--- config.mk ---
export PLATFORM = asap7
export DESIGN_NAME = alu_rs
export DESIGN_NICKNAME = d
export VERILOG_FILES = /design/src/rtl/alu_rs.sv
export SDC_FILE = /design/constraint.sdc
export NUM_CORES = 1
export LEC_CHECK = 0
export ABC_CLOCK_PERIOD_IN_PS = 330
export BUFFER_PORTS_ARGS = -buffer_cell BUFx2_ASAP7_75t_R
export CORE_MARGIN = 1.2
export CORE_UTILIZATION = 40
export CORNER = BC
export DETAILED_ROUTE_END_ITERATION = 12
export GPL_ROUTABILITY_DRIVEN = 0
export MAX_ROUTING_LAYER = M5
export SLEW_MARGIN = 20
export SYNTH_ARGS = -nofsm -noshare
export SYNTH_HDL_FRONTEND = slang
export SYNTH_SLANG_ARGS = --single-unit
--- constraint.sdc ---
# times in ps, capacitances in fF
create_clock -name clk -period 330 [get_ports clk]
set_clock_uncertainty 5 [all_clocks]
set_input_delay 33 -clock clk [delete_from_list [all_inputs] [get_ports clk]]
set_output_delay 33 -clock clk [all_outputs]
set_load 2 [all_outputs]
--- src/rtl/alu_rs.sv ---
// -----------------------------------------------------------------------------
// alu_rs -- reservation station in front of the ALU functional unit.
//
// Buffers renamed ALU micro-ops from dispatch in a compacted age queue
// (entry 0 is the oldest, valid entries are contiguous from index 0), snoops
// the CDB to capture pending source values, and issues the oldest entry whose
// two sources are ready to the ALU FU as a one-cycle transmit strobe.
//
// Ports:
//   clk, rst            clock, asynchronous active-low reset (0 = reset)
//   in_valid/in_ready   dispatch handshake; in_ready = occupancy < DEPTH
//   in_operand/wbs/     micro-op payload; in_flags[2] marks the immediate
//   flags/robid         form (source 1 forced ready with value 0)
//   in_src_rdy/val/tag  per-source ready bit, value (if ready), producer tag
//                       (if not ready); source s lives in bits [8s+:8]/[4s+:4]
//   cdb_valid/id/val    result broadcast used for wakeup and allocation bypass
//   flush               synchronous squash of every entry
//   fu_busy             FU stall; no issue while high
//   fu_transmit         one-cycle issue strobe
//   fu_operand/depvals/ issued fields; fu_depvals[7:0] = source 0,
//   wbs/flags/robid     fu_depvals[15:8] = source 1; held while not issuing
//   occupancy           number of valid entries
// -----------------------------------------------------------------------------
module alu_rs #(
  parameter int DEPTH = 4,
  parameter int CW    = $clog2(DEPTH + 1)
) (
  input  logic          clk,
  input  logic          rst,
  input  logic          in_valid,
  output logic          in_ready,
  input  logic [7:0]    in_operand,
  input  logic [7:0]    in_wbs,
  input  logic [7:0]    in_flags,
  input  logic [3:0]    in_robid,
  input  logic [1:0]    in_src_rdy,
  input  logic [15:0]   in_src_val,
  input  logic [7:0]    in_src_tag,
  input  logic          cdb_valid,
  input  logic [3:0]    cdb_id,
  input  logic [7:0]    cdb_val,
  input  logic          flush,
  input  logic          fu_busy,
  output logic          fu_transmit,
  output logic [7:0]    fu_operand,
  output logic [15:0]   fu_depvals,
  output logic [7:0]    fu_wbs,
  output logic [7:0]    fu_flags,
  output logic [3:0]    fu_robid,
  output logic [CW-1:0] occupancy
);

  // Packed entry layout. Each entry moves as one vector so that shifting
  // down the queue carries every field, including per-source state, at once.
  localparam int OP_LSB  = 0;
  localparam int WBS_LSB = 8;
  localparam int FLG_LSB = 16;
  localparam int ROB_LSB = 24;
  localparam int RDY_LSB = 28;   // 2 bits, one per source
  localparam int VAL_LSB = 30;   // 2 x 8 bits
  localparam int TAG_LSB = 46;   // 2 x 4 bits
  localparam int EW      = 54;

  // Returns the entry as it will look after this cycle's CDB snoop: any
  // not-ready source whose tag matches the broadcast captures its value.
  function automatic logic [EW-1:0] wake(
    input logic [EW-1:0] e,
    input logic          v,
    input logic [3:0]    id,
    input logic [7:0]    val
  );
    logic [EW-1:0] r;
    r = e;
    for (int s = 0; s < 2; s++) begin
      if (v && !e[RDY_LSB + s] && (e[TAG_LSB + 4*s +: 4] == id)) begin
        r[RDY_LSB + s]        = 1'b1;
        r[VAL_LSB + 8*s +: 8] = val;
      end
    end
    return r;
  endfunction

  // State
  logic [EW-1:0] ent_q [DEPTH];
  logic [EW-1:0] ent_d [DEPTH];
  logic [CW-1:0] occ_q;
  logic [CW-1:0] occ_d;
  logic          fu_transmit_q;
  logic          fu_transmit_d;
  logic [7:0]    fu_operand_q;
  logic [15:0]   fu_depvals_q;
  logic [7:0]    fu_wbs_q;
  logic [7:0]    fu_flags_q;
  logic [3:0]    fu_robid_q;

  // Combinational
  logic [EW-1:0]    ent_w [DEPTH+1];   // post-wakeup view; extra slot is the
                                       // empty "entry" shifted into the top
  logic [DEPTH-1:0] valid_w;
  logic [DEPTH-1:0] elig;
  logic [DEPTH-1:0] shift_en;
  logic             any_elig;
  logic             issue;
  logic             alloc;
  logic             found;
  logic [CW-1:0]    alloc_pos;
  logic [EW-1:0]    new_ent;
  logic [1:0]       new_rdy;
  logic [15:0]      new_val;
  logic [7:0]       sel_op;
  logic [7:0]       sel_wbs;
  logic [7:0]       sel_flg;
  logic [3:0]       sel_rob;
  logic [15:0]      sel_val;

  assign in_ready = (occ_q < CW'(DEPTH));
  assign alloc    = in_valid & in_ready;

  // Per-entry validity, eligibility (registered ready bits only, so a source
  // woken this cycle cannot issue before the next one) and wakeup view.
  generate
    for (genvar gi = 0; gi < DEPTH; gi++) begin : g_ent
      localparam logic [CW-1:0] IDX = CW'(gi);
      assign valid_w[gi] = (IDX < occ_q);
      assign elig[gi]    = valid_w[gi] & ent_q[gi][RDY_LSB] & ent_q[gi][RDY_LSB+1];
      assign ent_w[gi]   = wake(ent_q[gi], cdb_valid, cdb_id, cdb_val);
    end
  endgenerate
  assign ent_w[DEPTH] = '0;

  // Incoming micro-op: allocation bypass from the CDB, then immediate form
  // overrides source 1.
  always_comb begin
    new_rdy = in_src_rdy;
    new_val = in_src_val;
    for (int s = 0; s < 2; s++) begin
      if (!in_src_rdy[s] && cdb_valid && (in_src_tag[4*s +: 4] == cdb_id)) begin
        new_rdy[s]        = 1'b1;
        new_val[8*s +: 8] = cdb_val;
      end
    end
    if (in_flags[2]) begin
      new_rdy[1]    = 1'b1;
      new_val[15:8] = 8'h00;
    end
    new_ent = {in_src_tag, new_val, new_rdy, in_robid, in_flags, in_wbs, in_operand};
  end

  // Oldest-first select. 'found' becomes a prefix-OR of eligibility, which
  // is exactly the set of entries at or above the issued one -- those shift
  // down by one when an issue happens.
  always_comb begin
    any_elig = |elig;
    // Back-to-back issue is blocked by our own strobe: at most one issue
    // every two cycles.
    issue    = ~fu_busy & ~fu_transmit_q & any_elig;
    found    = 1'b0;
    shift_en = '0;
    sel_op   = '0;
    sel_wbs  = '0;
    sel_flg  = '0;
    sel_rob  = '0;
    sel_val  = '0;
    for (int i = 0; i < DEPTH; i++) begin
      if (elig[i] && !found) begin
        sel_op  = ent_q[i][OP_LSB  +: 8];
        sel_wbs = ent_q[i][WBS_LSB +: 8];
        sel_flg = ent_q[i][FLG_LSB +: 8];
        sel_rob = ent_q[i][ROB_LSB +: 4];
        sel_val = ent_q[i][VAL_LSB +: 16];
      end
      found       = found | elig[i];
      shift_en[i] = issue & found;
    end
  end

  // Entry next state: shift (with wakeup already applied to the shifted
  // copy), then overlay the new allocation at the first free slot after the
  // shift.
  always_comb begin
    alloc_pos = occ_q - CW'(issue);
    for (int i = 0; i < DEPTH; i++) begin
      ent_d[i] = shift_en[i] ? ent_w[i+1] : ent_w[i];
      if (alloc && (alloc_pos == CW'(i))) begin
        ent_d[i] = new_ent;
      end
    end
  end

  // Flush wins over both allocation and issue.
  always_comb begin
    if (flush) begin
      occ_d         = '0;
      fu_transmit_d = 1'b0;
    end else begin
      occ_d         = occ_q + CW'(alloc) - CW'(issue);
      fu_transmit_d = issue;
    end
  end

  always_ff @(posedge clk or negedge rst) begin
    if (!rst) begin
      occ_q         <= '0;
      fu_transmit_q <= 1'b0;
      fu_operand_q  <= '0;
      fu_depvals_q  <= '0;
      fu_wbs_q      <= '0;
      fu_flags_q    <= '0;
      fu_robid_q    <= '0;
      for (int i = 0; i < DEPTH; i++) begin
        ent_q[i] <= '0;
      end
    end else begin
      occ_q         <= occ_d;
      fu_transmit_q <= fu_transmit_d;
      for (int i = 0; i < DEPTH; i++) begin
        ent_q[i] <= ent_d[i];
      end
      // Data outputs only change on an actual issue and hold otherwise.
      if (fu_transmit_d) begin
        fu_operand_q <= sel_op;
        fu_depvals_q <= sel_val;
        fu_wbs_q     <= sel_wbs;
        fu_flags_q   <= sel_flg;
        fu_robid_q   <= sel_rob;
      end
    end
  end

  assign fu_transmit = fu_transmit_q;
  assign fu_operand  = fu_operand_q;
  assign fu_depvals  = fu_depvals_q;
  assign fu_wbs      = fu_wbs_q;
  assign fu_flags    = fu_flags_q;
  assign fu_robid    = fu_robid_q;
  assign occupancy   = occ_q;

endmodule
==> summary.txt, run 1 <==
Layout
  – Post-layout util: 46.2%
  – Antenna diodes: 0
  – Post-route cell area: 275 um^2
  – Final #Nets: 2228
  – Fraction of layout cells with a size suffix above 1: 36.3%
  – Most frequent cells in the layout: DFFASRHQNx1 (264), TIEHIx1 (264), BUFx2 (239), OA211x2 (235), AO21x1 (216)
  – Layout area overhead: 14.2%

Yosys
  – Yosys top cell area share: 41.6%
  – #FFs+latches synth: 264
  – Post-synth design cell area: 240 um^2
  – Ranking of synthesized cells by area: DFFASRHQNx1 (42%), OA211x2 (11%), AO21x1 (7.9%)
  – Sequential share of the synthesized area: 41.6%
  – Cell count after synthesis: 1741
  – Distinct cell type count after synthesis: 41
  – Ys flop type: DFFASRHQNx1
  – Syn. warnings: 1
  – Avg Inst Size Synth: 0.138 um^2
  – FFs w/ async S/R, synth: 100%
  – Yosys top cell by area: DFFASRHQNx1

Floorplanning
  – I/O pin count: 121
  – Row count: 90
  – Initial Utilization: 40.4%
  – Die span in y: 26.9 um
  – Die ar.: 724 um^2
  – Core area: 594 um^2
  – Die extent in x: 26.9 um

Clock network
  – CTS tree: built
  – Clk Latency, worst-skew pair: 67 ps
  – Root Buffer: BUFx8
  – Inserted Clock Buffers: 16
  – Clock-pin transition on the worst setup and hold timing paths: 14 ps
  – H-tree depth: 1
  – CTS max path bufs: 3
  – Clock sink total: 264

STA
  – Final Setup Violations: 0
  – Slew HR: 29.6%
  – Slew Viols, Final: 0
  – Min Tclk post-route: 319 ps
  – Least-Margin Pin Slew: 225 ps
  – Fin worst setup slack: 11.1 ps
  – Final hold viol count: 0
  – Max Freq: 3140 MHz
  – RSZ-0062 raised after global routing: false
  – Final Cycle Share: 96.6%
  – Final setup TNS: 0 ps

Critical path
  – Crit-path max FO: 34
  – Critical path class: flop to flop
  – R2R Setup Slk: 11 ps
  – CP endpoint kind: flop
  – Critical Path RT: 376 ps
  – WP data arrival: 365 ps
  – Setup crit start kind: flop

Global routing
  – Grt M4 use: 1.99%
  – GRT Resource Usage Total: 14.1%
  – Vias in the first global route: 16939
  – Grt total ovfl: 0
  – First-pass GRT wire length: 9990 um
  – GR peak layer: M2
  – M3 Use GR: 22.1%
  – M2 Use GR: 27.2%
  – Largest net degree at the start of global routing: 67

Route
  – DR iter-0 viols: 568
  – Pre-Repair DR Iteration Count: 6
  – WL final: 6720 um
  – Drt wl/cell: 2.87 um
  – Detail Route Antenna Nets: 0
  – DR vias/cell: 8.18
  – Via count: 19186
  – Residual DRC count: 0

Placement
  – Port Buffers: 120
  – Place WS: 26.8 ps
  – Final HPWL from detailed placement: 4330 um
  – Post-DP Area: 260 um^2

Power
  – Clk network pwr share: 11.3%
  – Gate power share: 57.2%
  – Cell Pwr Density: 30800 nW/um^2
  – VDD IR-drop max: 9.10 mV
  – Switching share of power: 37.7%
  – Net Switching: 0.00319 W
  – LEAKAGE: 138 nW
  – Sequential Power Share: 31.4%
  – Internal Pwr Total: 0.00526 W

Hold path
  – Worst Hold Class: input port to flop

Outcome
  – Status: finished clean

Flow run
  – Maxcap violations: 0
-- timing repair --
action / in CTS / in global routing
hold buffers: 114 / 2
endpoints found under the hold margin: 233 / 4
setup buffers: 0 / 0
resized for setup: 0 / 0
-- cell usage after synthesis (2+ instances only) --
| cell type | count |
|---|---|
| AND3x1 | 78 |
| AO22x1 | 2 |
| OR5x1 | 4 |
| OAI21x1 | 27 |
| OA211x2 | 235 |
| AO32x1 | 29 |
| AOI211x1 | 2 |
| AO211x2 | 26 |
| INVx1 | 182 |
| NOR3x1 | 3 |
| AO21x1 | 217 |
| AND4x1 | 4 |
| OR3x1 | 10 |
| BUFx6f | 4 |
| AOI21x1 | 48 |
| OAI22x1 | 9 |
| NAND2x1 | 198 |
| BUFx3 | 16 |
| NOR2x1 | 7 |
| AND2x2 | 20 |
| OR2x2 | 43 |
| XOR2x2 | 6 |
| AO221x1 | 22 |
| OA22x2 | 2 |
| AOI22x1 | 6 |
| BUFx2 | 133 |
| OA21x2 | 111 |
| DFFASRHQNx1 | 264 |
| NAND3x1 | 2 |
| XNOR2x2 | 20 |
-- per-layer routing --
metal	wire, um	part of all wire [%]
M7	0	0
M6	0	0
M5	97	1.4
M4	744	11
M3	3270	49
M2	2610	39
-- state kept, by name (all words and copies together) (netlist names) --
| register | count |
|---|---|
| ent_q | 216 |
| fu_operand | 8 |
| fu_depvals | 16 |
| fu_flags | 8 |
| occupancy | 3 |
| fu_robid | 4 |
| fu_wbs | 8 |
| fu_transmit | 1 |
-- power groups by stage --
stage	registers [W]	logic [W]	clock network, W
after detailed placement	0.00268	0.00473	0
after global routing	0.00269	0.00502	0.000998
final	0.00266	0.00483	0.000959
after floorplan	0.00260	0.00420	0
after CTS	0.00266	0.00481	0.000965
after global placement	0.00268	0.00469	0
-- critical path: stages (launching register included) --
cell         delay, ps
DFFASRHQNx1         66
NAND3x1             35
AO221x1             33
BUFx3               21
NAND2x2             27
BUFx6f              30
NAND2x1             16
OA211x2             21
AO21x1              11
BUFx2               13
-- stage by stage --
stage / hold slack [ps] / total power [W] / instances
2_1_floorplan: 11.1 / 0.00679 / 2004
3_3_place_gp: 34.1 / 0.00737 / 2201
3_5_place_dp: 34.4 / 0.00741 / 2201
4_1_cts: 0.110 / 0.00843 / 2343
5_1_grt: 0.0234 / 0.00871 / 2345
6_report: 2.98 / 0.00845 / 2345
-- worst paths after layout --
check                         startpoint       endpoint  depth (start not counted)
max reg2reg                 occupancy[0]      ent_q[55]                          9
min reg2reg                fu_depvals[3]  fu_depvals[3]                          1
min in group asynchronous            rst      fu_wbs[6]                          4
max in group asynchronous            rst  fu_depvals[5]                          4
max                         occupancy[0]      ent_q[55]                          9
min                            in_wbs[5]     ent_q[175]                          4
-- kinds of logic after synthesis --
family                   after synthesis  synth area share [%]
XOR/XNOR                              26                  1.73
buffers and inverters                337                  8.25
AND/OR/NAND/NOR                      372                  13.8
other                                  1                0.0182
adder cells (fa/ha/maj)                2                 0.139
AO/OA/AOI/OAI                        739                  34.4
flip-flops                           264                  41.6
-- cell type report --
type / instances / area (um^2)
Multi-Input combinational cell: 1139 / 121
Tap cell: 180 / 5.25
Timing Repair Buffer: 287 / 22.8
Tie cell: 264 / 11.5
Clock buffer: 25 / 6.07
Sequential cell: 264 / 100
Clock inverter: 3 / 0.262
Fill cell: 3149 / 320
Inverter: 183 / 8.05
Note: power is estimated with default switching activity, not from simulation.
==> inputs of run 2 (changes only) <==
--- a/config.mk
+++ b/config.mk
@@ -6,7 +6,7 @@
 export NUM_CORES = 1
 export LEC_CHECK = 0
 export ABC_CLOCK_PERIOD_IN_PS = 330
-export BUFFER_PORTS_ARGS = -buffer_cell BUFx2_ASAP7_75t_R
+export BUFFER_PORTS_ARGS = -buffer_cell BUFx4_ASAP7_75t_R
 export CORE_MARGIN = 1.2
 export CORE_UTILIZATION = 40
 export CORNER = BC
==> constraint.sdc (replaced) <==
# times in ps, capacitances in fF
create_clock -name clk -period 330 [get_ports clk]
set_clock_uncertainty 5 [all_clocks]
set_input_delay 16.5 -clock clk [delete_from_list [all_inputs] [get_ports clk]]
set_output_delay 16.5 -clock clk [all_outputs]
set_load 2 [all_outputs]
==> run 2 against run 1 <==
  * The flow now finishes with violations (setup timing)
  * Die area is the same
  * Final cell count increased by 3.9%
  * Flip-flop and latch count unchanged
  * Sequential power hardly changed
==> summary.txt, run 2 (synthesis gave the netlist of run 1 again) <==
Critical path
  – Worst stage delay on the critical path: 66 ps
  – Critical Path Sink: ent_q[69]
  – Crit path depth: 9
  – Top delay family on crit path: simple AND/OR/NAND/NOR gates
  – Setup crit start kind: flop
  – Reg-to-reg endpoint: ent_q[69]
  – CP endpoint kind: flop
  – WP data arrival: 374 ps
  – Reg2reg path depth: 9
  – Critical path class: flop to flop
  – Worst R2R Start: occupancy[0]
  – Critical-path top delay cell: DFFASRHQNx1
  – Crit path cell chain: NAND3x1, AO221x1, BUFx3, NAND2x2, BUFx6f, NAND2x1, OA211x2, AO21x1, BUFx2
  – Critical Path RT: 374 ps
  – Critical path launch point: occupancy[0]
  – Crit-path max FO: 36
  – R2R Setup Slk: -0.2 ps
  – CP bufs+invs: 3

Global routing
  – Largest net degree at the start of global routing: 82
  – Vias in the first global route: 17229
  – Grt total ovfl: 0
  – GRT Resource Usage Total: 14.6%
  – First-pass GRT wire length: 10300 um

Placement
  – Post-DP Area: 264 um^2
  – Final HPWL from detailed placement: 4340 um
  – Placed Cells: 2202
  – Port Buffers: 120

Layout
  – Antenna diodes: 0
  – Max FFs per register: 216
  – Layout area overhead: 18.7%
  – Fraction of layout cells with a size suffix above 1: 38.9%
  – Final cell count without fillers: 2437
  – Most frequent cells in the layout: DFFASRHQNx1 (264), TIEHIx1 (264), OA211x2 (235), AO21x1 (216), BUFx2 (208)
  – Post-route cell area: 285 um^2
  – Final #Nets: 2322
  – Reg with most FFs: ent_q
  – Post-layout util: 48.0%

Route
  – M2 wire length: 2660 um
  – WL final: 7010 um
  – Residual DRC count: 0
  – Drt wl/cell: 2.88 um
  – DR vias/cell: 8.07
  – M4 wire len: 817 um
  – DR iter-0 viols: 524
  – Via count: 19670
  – Wire length on M3: 3410 um
  – Detail Route Antenna Nets: 0
  – Pre-Repair DR Iteration Count: 4

Power
  – Sequential Power Share: 30.6%
  – LEAKAGE: 147 nW
  – Cell Pwr Density: 30500 nW/um^2
  – VDD IR-drop max: 9.04 mV
  – Gate power share: 58.4%
  – Net Switching: 0.00324 W
  – Internal Pwr Total: 0.00546 W
  – Clk network pwr share: 11.0%
  – Switching share of power: 37.2%

Hold path
  – Worst Hold Class: input port to flop

Clock network
  – Clock-pin transition on the worst setup and hold timing paths: 15 ps
  – H-tree depth: 1
  – Clk Latency, worst-skew pair: 67 ps
  – Root Buffer: BUFx8
  – CTS tree: built
  – Clock sink total: 264
  – Inserted Clock Buffers: 17
  – CTS max path bufs: 3

STA
  – Final hold viol count: 0
  – Least-Margin Pin Slew: 204 ps
  – Final Setup Violations: 1
  – Min Tclk post-route: 330 ps
  – Final Cycle Share: 100%
  – Fin worst setup slack: -0.202 ps
  – Slew HR: 36.2%
  – RSZ-0062 raised after global routing: false
  – Max Freq: 3030 MHz
  – Slew Viols, Final: 0

Floorplanning
  – Core area: 594 um^2
  – Row count: 90
  – Die ar.: 724 um^2
  – I/O pin count: 121
  – Die span in y: 26.9 um
  – Initial Utilization: 40.4%
  – Die extent in x: 26.9 um

Outcome
  – Failing checks: setup timing
  – Status: finished, violations left

Flow run
  – Maxcap violations: 0
==> run 2: cell count changes in the layout (fill, tap and decap cells not counted) <==
cell / delta
BUFx4: +119
BUFx2: -31
BUFx6f: +3
BUFx3: +1
BUFx8: +1
CKINVDCx8: +1
INVx3: -1
INVx5: -1
==> run 2: worst min path at each step <==
stage,cells after the start,from,slack [ps],endpoint
final,5,in_robid[0],3,ent_q[24]
after global routing,5,in_wbs[0],0.5,ent_q[62]
after CTS,5,in_wbs[4],0.004,ent_q[174]
after detailed placement,2,in_robid[2],34,ent_q[80]
after global placement,1,rst,33,fu_wbs[1]
after floorplan,0,rst,-5,ent_q[0]
==> run 2: cell type report <==
type	count	area, um^2
inverters	183	8.05
flip-flops and latches	264	100
repair buffers	380	33.3
fillers	3124	309
clock buffers	25	6.07
clock inverters	2	0.408
tie cells	264	11.5
multi-input cells	1139	121
well taps	180	5.25
==> run 2: stage by stage <==
| stage | hold WS [ps] | TNS (ps) | worst slack (ps) | total power, W |
|---|---|---|---|---|
| final | 3.06 | -0.202 | -0.202 | 0.00870 |
| after global placement | 32.8 | 0 | 13.9 | 0.00746 |
| after detailed placement | 34.3 | 0 | 8.28 | 0.00750 |
| after CTS | 0.00360 | 0 | 1.64 | 0.00865 |
| after global routing | 0.478 | 0 | 0.576 | 0.00896 |
| after floorplan | -5.40 | 0 | 53.6 | 0.00679 |
==> run 2: worst register-to-register path, delay by kind of cell (launching register included) <==
kind	cells	stage delay, ps
AND/OR/NAND/NOR	3	107
AO/OA/AOI/OAI	3	70
flip-flops	1	66
buffers and inverters	3	64
==> run 2: metal layers <==
metal,global-route usage (%),share of wire (%)
M7,-,0
M6,-,0
M5,1.28,1.8
M4,2.20,12
M3,22.8,49
M2,28.2,38
==> run 2: repair_timing <==
item / CTS / global route
hold buffers: 202 / 3
setup buffers: 0 / 3
setup endpoints to repair: 0 / 36
hold endpoints to repair: 297 / 5
==> run 2: power groups by stage <==
stage                     sequential, W  clock [W]  combinational (W)
after global routing            0.00269   0.000993            0.00527
after detailed placement        0.00268          0            0.00482
after floorplan                 0.00260          0            0.00420
after CTS                       0.00266   0.000960            0.00504
after global placement          0.00268          0            0.00478
final                           0.00266   0.000956            0.00508
==> inputs of run 3 (changes only) <==
--- a/config.mk
+++ b/config.mk
@@ -10,6 +10,7 @@
 export CORE_MARGIN = 1.2
 export CORE_UTILIZATION = 40
 export CORNER = BC
+export CTS_BUF_LIST = BUFx8_ASAP7_75t_R
 export DETAILED_ROUTE_END_ITERATION = 12
 export GPL_ROUTABILITY_DRIVEN = 0
 export MAX_ROUTING_LAYER = M5
==> run 3 against run 2 <==
  * The flow now finishes without violations
  * Global-route usage rose by 0.27 points
  * Design area rose by 0.71%
  * Critical path depth unchanged
  * Power increased by 1.1%
  * Core utilization up 0.34 points
  * Final cell count rose by 1.5%
  * Maximum frequency up 3.1%
  * Critical endpoint is now ent_q[164]
  * Largest power group unchanged
==> summary.txt, run 3 (synthesis gave the netlist of run 1 again) <==
Global routing
  – Vias in the first global route: 17514
  – First-pass GRT wire length: 10400 um
  – GRT Resource Usage Total: 14.8%
  – Grt total ovfl: 0
  – Largest net degree at the start of global routing: 82

Layout
  – Reg with most FFs: ent_q
  – Most frequent cells in the layout: DFFASRHQNx1 (264), TIEHIx1 (264), OA211x2 (235), AO21x1 (216), BUFx2 (204)
  – Final cell count without fillers: 2473
  – Fraction of layout cells with a size suffix above 1: 39.2%
  – Final #Nets: 2344
  – Max FFs per register: 216
  – Area occupied by multi-input gates: 121 um^2
  – Sequential Area: 100 um^2
  – Fill cell count: 3169
  – Antenna diodes: 0
  – Layout area overhead: 19.5%

Placement
  – Placed Cells: 2202
  – Port Buffers: 120
  – Final HPWL from detailed placement: 4340 um

Power
  – VDD IR-drop max: 8.32 mV
  – LEAKAGE: 148 nW
  – Cell Pwr Density: 30600 nW/um^2
  – Internal Pwr Total: 0.00553 W
  – Gate power share: 58.1%
  – Switching share of power: 37.1%
  – Power Total: 0.00879 W
  – Clk network pwr share: 11.7%
  – Net Switching: 0.00326 W
  – Sequential Power Share: 30.2%

Clock network
  – CTS max path bufs: 3
  – Clock-pin transition on the worst setup and hold timing paths: 12 ps
  – Inserted Clock Buffers: 35
  – Clock sink total: 264
  – CTS tree: built
  – Clk Latency, worst-skew pair: 63 ps
  – H-tree depth: 2
  – Root Buffer: BUFx8

Route
  – Wire length on M3: 3420 um
  – WL final: 7070 um
  – Residual DRC count: 0
  – Drt wl/cell: 2.86 um
  – DR top layer: M5
  – DR iter-0 viols: 583
  – M4 wire len: 813 um
  – Detail Route Antenna Nets: 0
  – DR vias/cell: 8.02
  – Pre-Repair DR Iteration Count: 7
  – M2 wire length: 2700 um
  – Via count: 19827

Floorplanning
  – Die ar.: 724 um^2
  – I/O pin count: 121
  – Core area: 594 um^2
  – Die span in y: 26.9 um
  – Initial Utilization: 40.4%
  – Die extent in x: 26.9 um
  – Row count: 90

Critical path
  – Reg-to-reg endpoint: ent_q[164]
  – Critical Path Sink: ent_q[164]
  – WP data arrival: 373 ps
  – Critical Path RT: 383 ps
  – Worst R2R Start: occupancy[1]
  – Critical-path top delay cell: DFFASRHQNx1
  – CP endpoint kind: flop
  – Crit-path max FO: 25
  – Setup crit start kind: flop
  – R2R Setup Slk: 10 ps
  – Crit path cell chain: NAND3x1, AO221x1, BUFx3, OAI21x1, AO21x2, BUFx6f, OA211x2, AO21x1, BUFx2
  – Worst stage delay on the critical path: 63 ps
  – Reg2reg path depth: 9
  – Critical path class: flop to flop
  – Critical path launch point: occupancy[1]

STA
  – Min Tclk post-route: 320 ps
  – Slew HR: 36.3%
  – Final setup TNS: 0 ps
  – Slew Viols, Final: 0
  – Max Freq: 3120 MHz
  – Least-Margin Pin Slew: 204 ps
  – RSZ-0062 raised after global routing: false
  – Final Setup Violations: 0
  – Final hold viol count: 0
  – Final Cycle Share: 97.0%
  – Final hold slack: 3.75 ps

Hold path
  – Critical hold path startpoint: cdb_val[7]
  – Worst Hold Class: input port to flop

Flow run
  – Maxcap violations: 0

Outcome
  – Status: finished clean
run 3: changes by cell type in the layout (fill, tap and decap cells not counted), sizes merged:
cell and change:
BUF +19, INV +17
run 3: how the worst min path moves through the flow:
stage	to	cells past startpoint	slack, ps
floorplan	ent_q[0]	0	-5
finish	ent_q[45]	4	4
global route	ent_q[45]	4	1
CTS	ent_q[142]	4	0.2
detailed placement	ent_q[80]	2	34
global placement	fu_wbs[1]	1	33
run 3: metal layers:
metal  track usage, %  vias to the layer above
M7                  -                        -
M6                  -                        0
M5               1.71                        0
M4               2.72                      140
M3               22.9                     1445
M2               28.3                    11293
M1                  -                     6949
run 3: stage by stage:
stage | worst slack, ps | util, % | cell area, um^2
floorplan | 53.6 | - | 252
global placement | 13.9 | 44.3 | 264
detailed placement | 8.28 | 44.3 | 264
CTS | 4.93 | 48.2 | 287
global route | 0.162 | 48.3 | 287
finish | 9.86 | 48.3 | 287
run 3: repair_timing:
action	in CTS	in global routing
hold buffers	205	0
setup buffers	0	7
endpoints found under the hold margin	297	0
setup endpoints to repair	0	23
run 3: cell type report:
type / instances / share of cell area, %
Tie cell: 264 / 4.02
Clock inverter: 19 / 0.396
Clock buffer: 40 / 2.44
Tap cell: 180 / 1.83
Inverter: 183 / 2.80
Sequential cell: 264 / 34.8
Timing Repair Buffer: 384 / 11.7
Multi-Input combinational cell: 1139 / 42.0
run 3: worst max-delay path, delay by kind of cell (launching register included):
family | cells | cell delay (ps)
AOI/OAI and AO/OA | 5 | 139
buffers and inverters | 3 | 63
DFF | 1 | 63
and+or+nand+nor | 1 | 36
run 3: power by group through the flow:
| stage | Sequential, W | Clock [W] | Combinational, W |
|---|---|---|---|
| floorplan | 0.00260 | 0 | 0.00420 |
| global placement | 0.00268 | 0 | 0.00478 |
| detailed placement | 0.00268 | 0 | 0.00482 |
| CTS | 0.00266 | 0.00103 | 0.00505 |
| global route | 0.00269 | 0.00107 | 0.00531 |
| finish | 0.00266 | 0.00103 | 0.00511 |
